### src/rtl/pwm_deadtime.sv
// Dead-time insertion: turns a single-ended PWM into a complementary
// high-side/low-side gate-drive pair with a programmable blanking gap
// around every transition and a latched fault shutdown.
module pwm_deadtime #(
    parameter int unsigned DT_WIDTH = 8
) (
    input  logic                clk,
    input  logic                reset,
    input  logic                enable,
    input  logic                pwm_in,
    input  logic [DT_WIDTH-1:0] dead_time,
    input  logic                fault,
    input  logic                clear_fault,
    output logic                hi_out,
    output logic                lo_out,
    output logic                fault_latched
);

    localparam logic [2:0] S_OFF    = 3'd0;
    localparam logic [2:0] S_DT_HI  = 3'd1;
    localparam logic [2:0] S_HI     = 3'd2;
    localparam logic [2:0] S_DT_LO  = 3'd3;
    localparam logic [2:0] S_LO     = 3'd4;
    localparam logic [2:0] S_FAULT  = 3'd5;

    logic [2:0]          state_q, state_d;
    logic [DT_WIDTH-1:0] cnt_q, cnt_d;
    logic                pwm_q, pwm_d;
    logic                hi_q, hi_d;
    logic                lo_q, lo_d;
    logic                flt_q, flt_d;
    logic                dt_zero;
    logic                cnt_done;

    assign dt_zero  = (dead_time == '0);
    assign cnt_done = (cnt_q <= DT_WIDTH'(1));

    // Next-state, dead-time counter and output decode
    always_comb begin
        state_d = state_q;
        cnt_d   = cnt_q;
        pwm_d   = pwm_in;

        if (fault) begin
            state_d = S_FAULT;
        end else if (state_q == S_FAULT) begin
            if (clear_fault) begin
                state_d = S_OFF;
            end
        end else if (!enable) begin
            state_d = S_OFF;
        end else begin
            case (state_q)
                S_OFF: begin
                    cnt_d = dead_time;
                    if (pwm_q) begin
                        state_d = dt_zero ? S_HI : S_DT_HI;
                    end else begin
                        state_d = dt_zero ? S_LO : S_DT_LO;
                    end
                end
                S_HI: begin
                    if (!pwm_q) begin
                        cnt_d   = dead_time;
                        state_d = dt_zero ? S_LO : S_DT_LO;
                    end
                end
                S_LO: begin
                    if (pwm_q) begin
                        cnt_d   = dead_time;
                        state_d = dt_zero ? S_HI : S_DT_HI;
                    end
                end
                S_DT_HI: begin
                    // A reversal restarts the full dead time toward the other side
                    if (!pwm_q) begin
                        cnt_d   = dead_time;
                        state_d = S_DT_LO;
                    end else if (cnt_done) begin
                        state_d = S_HI;
                    end else begin
                        cnt_d = cnt_q - DT_WIDTH'(1);
                    end
                end
                S_DT_LO: begin
                    if (pwm_q) begin
                        cnt_d   = dead_time;
                        state_d = S_DT_HI;
                    end else if (cnt_done) begin
                        state_d = S_LO;
                    end else begin
                        cnt_d = cnt_q - DT_WIDTH'(1);
                    end
                end
                default: begin
                    state_d = S_OFF;
                end
            endcase
        end

        hi_d  = (state_d == S_HI);
        lo_d  = (state_d == S_LO);
        flt_d = (state_d == S_FAULT);
    end

    // State, counter, input sample and registered outputs
    always_ff @(posedge clk or posedge reset) begin
        if (reset) begin
            state_q <= S_OFF;
            cnt_q   <= '0;
            pwm_q   <= 1'b0;
            hi_q    <= 1'b0;
            lo_q    <= 1'b0;
            flt_q   <= 1'b0;
        end else begin
            state_q <= state_d;
            cnt_q   <= cnt_d;
            pwm_q   <= pwm_d;
            hi_q    <= hi_d;
            lo_q    <= lo_d;
            flt_q   <= flt_d;
        end
    end

    assign hi_out        = hi_q;
    assign lo_out        = lo_q;
    assign fault_latched = flt_q;

endmodule
### config.mk
export PLATFORM = asap7
export DESIGN_NAME = pwm_deadtime
export DESIGN_NICKNAME = d
export VERILOG_FILES = /design/src/rtl/pwm_deadtime.sv
export SDC_FILE = /design/constraint.sdc
export NUM_CORES = 1
export LEC_CHECK = 0
export BUFFER_PORTS_ARGS = -buffer_cell BUFx4_ASAP7_75t_R
export CAP_MARGIN = 25
export CORE_MARGIN = 0.5
export CORE_UTILIZATION = 40
export CORNER = TC
export DETAILED_ROUTE_END_ITERATION = 6
export PLACE_DENSITY_LB_ADDON = 0.08
export SETUP_SLACK_MARGIN = 10.0
export SYNTH_ARGS = -nofsm -noshare
export SYNTH_HDL_FRONTEND = slang
export SYNTH_SLANG_ARGS = --single-unit
export TNS_END_PERCENT = 5
### constraint.sdc
# times in ps, capacitances in fF
create_clock -name clk -period 340 [get_ports clk]
set_clock_uncertainty 20 [all_clocks]
set_input_delay 17 -clock clk [delete_from_list [all_inputs] [get_ports clk]]
set_output_delay 17 -clock clk [all_outputs]
set_load 0.5 [all_outputs]
==> metrics.md, run 1 <==
| Metric | Value |
|---|---|
| RD Place Congestion | 0.490 |
| NumNets Final | 175 |
| Ant diodes | 0 |
| 1st-iter DRT viols | 12 |
| Cell count after synthesis | 115 |
| FMAX | 3310 MHz |
| Port bufs | 16 |
| Leak | 0.0132 uW |
| Pre-antenna DRT Iters | 2 |
| P_int | 110 uW |
| Total Power | 174 uW |
| Row Count | 23 |
| Switching share of total power | 37.0% |
| TNS Setup | 0 ps |
| Synthesized flop and latch total | 15 |
| Post-CTS setup repair buffer count | 0 |
| Gate power share | 36.7% |
| Data required time of the worst path | 348 ps |
| Clock sink count | 15 |
| Root Buffer | BUFx2 |
| Yosys warning count | 1 |
| Worst path arrival time | 310 ps |
| PD cells | 8670 mW/mm2 |
| Critical path type | reg -> reg |
| Non-Filler Instances | 206 |
| Final Slew Violations | 0 |
| Min Clock Period, post-route | 302 ps |
| RSZ-0062 raised after global routing | false |
| Final hold viol count | 0 |
| Layout cell share with drive strength beyond 1 | 37.5% |
| Total number of vias | 1,224 |
| Register area share after synthesis | 35.9% |
| Dpl cells | 183 |
| GRT Residual Overflow | 0 |
| Hold WS | 2.51 ps |
| Vias in the first global route | 1,110 |
| Syn_area_per_cell | 0.138 um2 |
| Maximum VDD drop | 2460 uV |
| Largest cells by area after synthesis | DFFASRHQNx1 36%, OAI21x1 6.6%, BUFx6f 6.5% |
| Endpoint type of the worst setup path | flop |
| CP Launch Type | flop |
| Critical Path Fanout Max | 9 |
| Initial Utilization | 41.0% |
| Sequential share of power | 40.8% |
| Vias/cell | 5.94 |
| Worst-skew pair later-pin latency | 44 ps |
| Relative slew slack | 59.2% |
| First-pass GRT wire length | 506 um |
| Status | complete, no violations |
| Top cell type's share of synthesized area | 35.9% |
| Die width | 7.29 um |
| Clock network fraction of total power | 22.5% |
| Total CTS buffers | 3 |
| Synth cell types | 32 |
| Worst Hold Class | in -> async |
| Synth-to-layout area growth | 27.1% |
| R2r worst-path depth | 6 |
| CTS tree | done |
| Drt drc | 0 |
| Post-Syn Area | 15.8 um2 |
| GRT Resource Usage Total | 7.88% |
| DPL Wire Length | 218 um |
| Final period util | 88.9% |
| Max-Cap Viols | 0 |
| Clock-pin slew on the worst setup and hold paths | 30 ps |
| # setup viols final | 0 |
| Psw | 64.5 uW |
| Detailed Route WL | 294 um |
| Largest net degree at the start of global routing | 17 |
| Die height | 7.29 um |
| Max Buffers Root-to-Sink | 2 |
| Core region area | 38.6 um2 |
| Yosys top cell by area | DFFASRHQNx1 |
| H-tree depth | 1 |
| Worst-Margin Slew | 130 ps |
| # IOs | 17 |
| Wire length per cell | 1.43 um |
| Area of the die | 53.1 um2 |
| DRT antenna net count | 0 |
[registers in the layout (all words and copies together) (netlist names)]
register       flops
hi_out             1
state_q            3
cnt_q              8
fault_latched      1
pwm_q              1
lo_out             1
[area by class of cell]
type | instances | area [um2]
well taps | 46 | 1.34
tie cells | 15 | 0.656
flip-flops and latches | 15 | 5.69
multi-input cells | 72 | 8.09
clock buffers | 4 | 0.423
repair buffers | 36 | 3.11
inverters | 18 | 0.802
fillers | 203 | 18.5
[worst paths after layout]
path                                  to  slack [ps]       start
hold reg to reg                 cnt_q[7]          53    cnt_q[7]
min in group clk           fault_latched           5       fault
hold / removal                    lo_out           3       reset
setup / recovery                cnt_q[2]          38  state_q[1]
setup reg to reg                cnt_q[2]          38  state_q[1]
max in group asynchronous       cnt_q[5]         269       reset
[power by group through the flow]
stage,clock (uW),combinational (uW),sequential [uW]
after detailed placement,0,60.3,72.8
final,39.2,64.0,71.2
after global placement,0,60.3,72.7
after CTS,40.0,64.2,71.3
after global routing,41.4,67.5,72.7
after floorplan,0,58.5,67.5
[synthesized netlist by cell type, drive strengths merged]
master     count
AND4           4
AO32           7
OR3            4
NAND2          6
AOI211         1
TIEHI          1
AND3           5
AOI221         1
AOI21          1
DFFASRHQN     15
BUF            9
AO22           8
NOR2           4
OR4            3
INV           18
AND5           2
OA222          1
OA21           2
OA211          1
NAND3          1
OAI21          9
AO221          1
AND2           4
OR2            2
AO21           4
XNOR2          1
[logic make-up after synthesis]
| logic type | Yosys count | share of synthesized area, % |
|---|---|---|
| compound gates | 36 | 28.3 |
| xor+xnor | 1 | 1.11 |
| buf+inv | 27 | 12.6 |
| flops | 15 | 35.9 |
| other cells | 1 | 0.276 |
| simple gates | 35 | 21.8 |
[worst max-delay path, cell delays in order, from the launching register on]
cell	delay [ps]
DFFASRHQNx1	95
XNOR2x1	34
OR3x1	47
BUFx3	32
AO21x1	25
AOI21x1	12
AO21x1	18
[per-stage QoR]
stage | setup slack (ps) | cell area, um2 | utilization [%]
after floorplan | 65.8 | 16.4 | -
after global placement | 46.3 | 18.3 | 47.4
after detailed placement | 41.3 | 18.3 | 47.4
after CTS | 38.0 | 20.1 | 52.1
after global routing | 28.6 | 20.1 | 52.1
final | 37.9 | 20.1 | 52.1
[layout by cell type, fill, tap and decap left out, drive strengths merged, types with 2 or more instances in the layout]
master / count
OR4: 3
AO21: 4
OAI21: 9
AO32: 7
OR2: 2
AND5: 2
OR3: 4
AND4: 4
NOR2: 4
DFFASRHQN: 15
OA21: 2
TIEHI: 15
INV: 18
AND2: 4
AND3: 5
BUF: 40
NAND2: 6
AO22: 8
[per-layer routing]
metal	global-route usage [%]	part of all wire [%]	wire (um)
M5	2.18	2.4	7
M3	15.5	49	144
M7	0	0	0
M4	1.48	6.1	18
M6	0	0	0
M2	19.5	42	123
[what timing repair did]
item / in CTS / in global routing
endpoints found under the hold margin: 30 / 0
setup endpoints to repair: 0 / 0
hold buffers: 19 / 0
gates resized for setup: 0 / 0
No activity file was read; power rests on OpenSTA's default activity.
==> inputs of run 2 (changes only) <==
--- a/config.mk
+++ b/config.mk
@@ -7,6 +7,7 @@
 export LEC_CHECK = 0
 export BUFFER_PORTS_ARGS = -buffer_cell BUFx4_ASAP7_75t_R
 export CAP_MARGIN = 25
+export CORE_ASPECT_RATIO = 1.5
 export CORE_MARGIN = 0.5
 export CORE_UTILIZATION = 40
 export CORNER = TC
==> run 2 against run 1 <==
- non-clock buffer count up 2
- sequential power down 1%
- clock power about the same
- sequential cell count unchanged
- final cell count up 5.8%
- final area up 2.3%
- global-route usage about the same
==> metrics.md, run 2 (synthesis results as in run 1) <==
| Metric | Value |
|---|---|
| Status | complete, no violations (unchanged) |
| Row Count | 28 (was 23) |
| DRT antenna net count | 0 (unchanged) |
| Post-route worst setup slack | 44.0 ps (was 37.9 ps) |
| RSZ-0062 raised after global routing | false (unchanged) |
| Clock-pin slew on the worst setup and hold paths | 29 ps (was 30 ps) |
| # setup viols final | 0 (unchanged) |
| 1st-iter DRT viols | 74 (was 12) |
| Critical Path Fanout Max | 16 (was 9) |
| CP Launch Type | flop (unchanged) |
| First-pass GRT wire length | 512 um (was 506 um) |
| DPL Wire Length | 245 um (was 218 um) |
| Leak | 0.0135 uW (was 0.0132 uW) |
| Final Slew Violations | 0 (unchanged) |
| Critical Path Max Stage Delay | 93 ps (was 95 ps) |
| Port bufs | 16 (unchanged) |
| Root Buffer | BUFx2 (unchanged) |
| CTS tree | done (unchanged) |
| Resized Gates After CTS | 0 (unchanged) |
| Commonest non-fill, non-tap cell in the layout | BUFx2 (unchanged) |
| # IOs | 17 (unchanged) |
| Worst-Margin Slew | 126 ps (was 130 ps) |
| NumNets Final | 177 (was 175) |
| Die width | 6.13 um (was 7.29 um) |
| Core region area | 38.4 um2 (was 38.6 um2) |
| CP bufs+invs | 0 (was 1) |
| Ant diodes | 0 (unchanged) |
| Drt drc | 0 (unchanged) |
| Data required time of the worst path | 347 ps (was 348 ps) |
| Fillers | 221 (was 203) |
| Vias/cell | 5.64 (was 5.94) |
| Worst r2r src | state_q[0] (was state_q[1]) |
| Largest delay share family, worst path | compound AO/OA/AOI/OAI gates (was flip-flops) |
| Number of flip-flops in the largest register | 8 (unchanged) |
| Setup slack at placement | 47.7 ps (was 41.3 ps) |
| Initial Utilization | 41.2% (was 41.0%) |
| Max Buffers Root-to-Sink | 2 (unchanged) |
| PD cells | 8540 mW/mm2 (was 8670 mW/mm2) |
| Vias in the first global route | 1,243 (was 1,110) |
| Post-CTS setup repair buffer count | 0 (unchanged) |
| CP startpoint | state_q[0] (was state_q[1]) |
| Total CTS buffers | 3 (unchanged) |
| Fin util | 53.6% (was 52.1%) |
| GRT Resource Usage Total | 7.84% (was 7.88%) |
| Max-Cap Viols | 0 (unchanged) |
| GRT Residual Overflow | 0 (unchanged) |
| Commonest non-fill, non-tap cells in the layout | 22 x BUFx2, 17 x INVx1, 16 x BUFx4 (unchanged) |
| Total number of vias | 1,229 (was 1,224) |
| Pre-antenna DRT Iters | 2 (unchanged) |
| Final period util | 87.1% (was 88.9%) |
| Endpoint type of the worst setup path | flop (unchanged) |
| Relative slew slack | 60.6% (was 59.2%) |
| Hold WS | 1.35 ps (was 2.51 ps) |
| Critical path type | reg -> reg (unchanged) |
| FMAX | 3380 MHz (was 3310 MHz) |
| TNS Setup | 0 ps (unchanged) |
| Detailed Route WL | 309 um (was 294 um) |
| H-tree depth | 1 (unchanged) |
| Worst Hold Class | in -> async (unchanged) |
| Final hold viol count | 0 (unchanged) |
| Critical path cell sequence | NAND2x1 -> NOR2x1 -> OA211x2 -> OAI21x1 -> AO32x1 (was XNOR2x1 -> OR3x1 -> BUFx3 -> AO21x1 -> AOI21x1 -> AO21x1) |
| Worst-skew pair later-pin latency | 44 ps (about the same) |
| Synth-to-layout area growth | 30.0% (was 27.1%) |
| Top reg by flops | cnt_q (unchanged) |
| RD Place Congestion | 0.504 (was 0.490) |
| Layout cell share with drive strength beyond 1 | 38.3% (was 37.5%) |
| Wire length per cell | 1.42 um (was 1.43 um) |
| Maximum VDD drop | 3290 uV (was 2460 uV) |
| Clock sink count | 15 (unchanged) |
| Min Clock Period, post-route | 296 ps (was 302 ps) |
| Top flop regs | cnt_q: 8 flops, state_q: 3 flops (unchanged) |
| Largest net degree at the start of global routing | 17 (unchanged) |
| Die height | 8.70 um (was 7.29 um) |
| Worst path arrival time | 303 ps (was 310 ps) |
| CP max-delay cell | DFFASRHQNx1 (unchanged) |
| Area of the die | 53.4 um2 (was 53.1 um2) |
==> run 2: cell types whose count changed in the layout (fill, tap and decap cells not counted), sizes merged <==
cell | before | now
BUF | 40 | 42
==> run 2: timing repair <==
item / CTS / global route
hold buffers: 19 / 0
hold endpoints to repair: 30 / 0
setup endpoints to repair: 0 / 0
==> run 2: per-stage QoR <==
| step | instances | area, um2 | power (uW) |
|---|---|---|---|
| 4_1_cts | 218 | 20.6 | 177 |
| 6_report | 218 | 20.6 | 176 |
| 3_5_place_dp | 195 | 18.8 | 134 |
| 2_1_floorplan | 129 | 16.4 | 126 |
| 3_3_place_gp | 195 | 18.8 | 134 |
| 5_1_grt | 218 | 20.6 | 182 |
==> run 2: worst paths after layout <==
path,cells past startpoint,end,slack (ps)
hold reg to reg,2,cnt_q[7],50
min in group clk,4,fault_latched,6
setup reg to reg,5,cnt_q[7],44
max in group asynchronous,3,state_q[2],271
setup / recovery,5,cnt_q[7],44
hold / removal,3,cnt_q[0],1
==> run 2: area by class of cell <==
cell class / instances / area, um2 / area share (%)
tap: 56 / 1.63 / 7.94
timing repair buffer: 38 / 3.28 / 15.9
inverter: 18 / 0.802 / 3.90
tie: 15 / 0.656 / 3.19
multi-input combinational: 72 / 8.09 / 39.3
clock buffer: 4 / 0.423 / 2.06
sequential: 15 / 5.69 / 27.6
==> run 2: worst min-delay path: stages <==
cell	delay (ps)
BUFx2	15
BUFx4	24
INVx1	51
==> run 2: layer usage <==
metal	vias up	GRT usage (%)	wire length, um
M2	681	14.6	102
M6	0	0	0
M4	14	1.17	12
M7	-	0	0
M5	0	2.82	8
M3	44	18.6	186
M1	490	-	-
==> run 2: where the power goes <==
part	switching [uW]	internal (uW)
Sequential	14.3	56.1
Combinational	33.1	33.0
Clock	17.9	21.4
Total	65.3	110
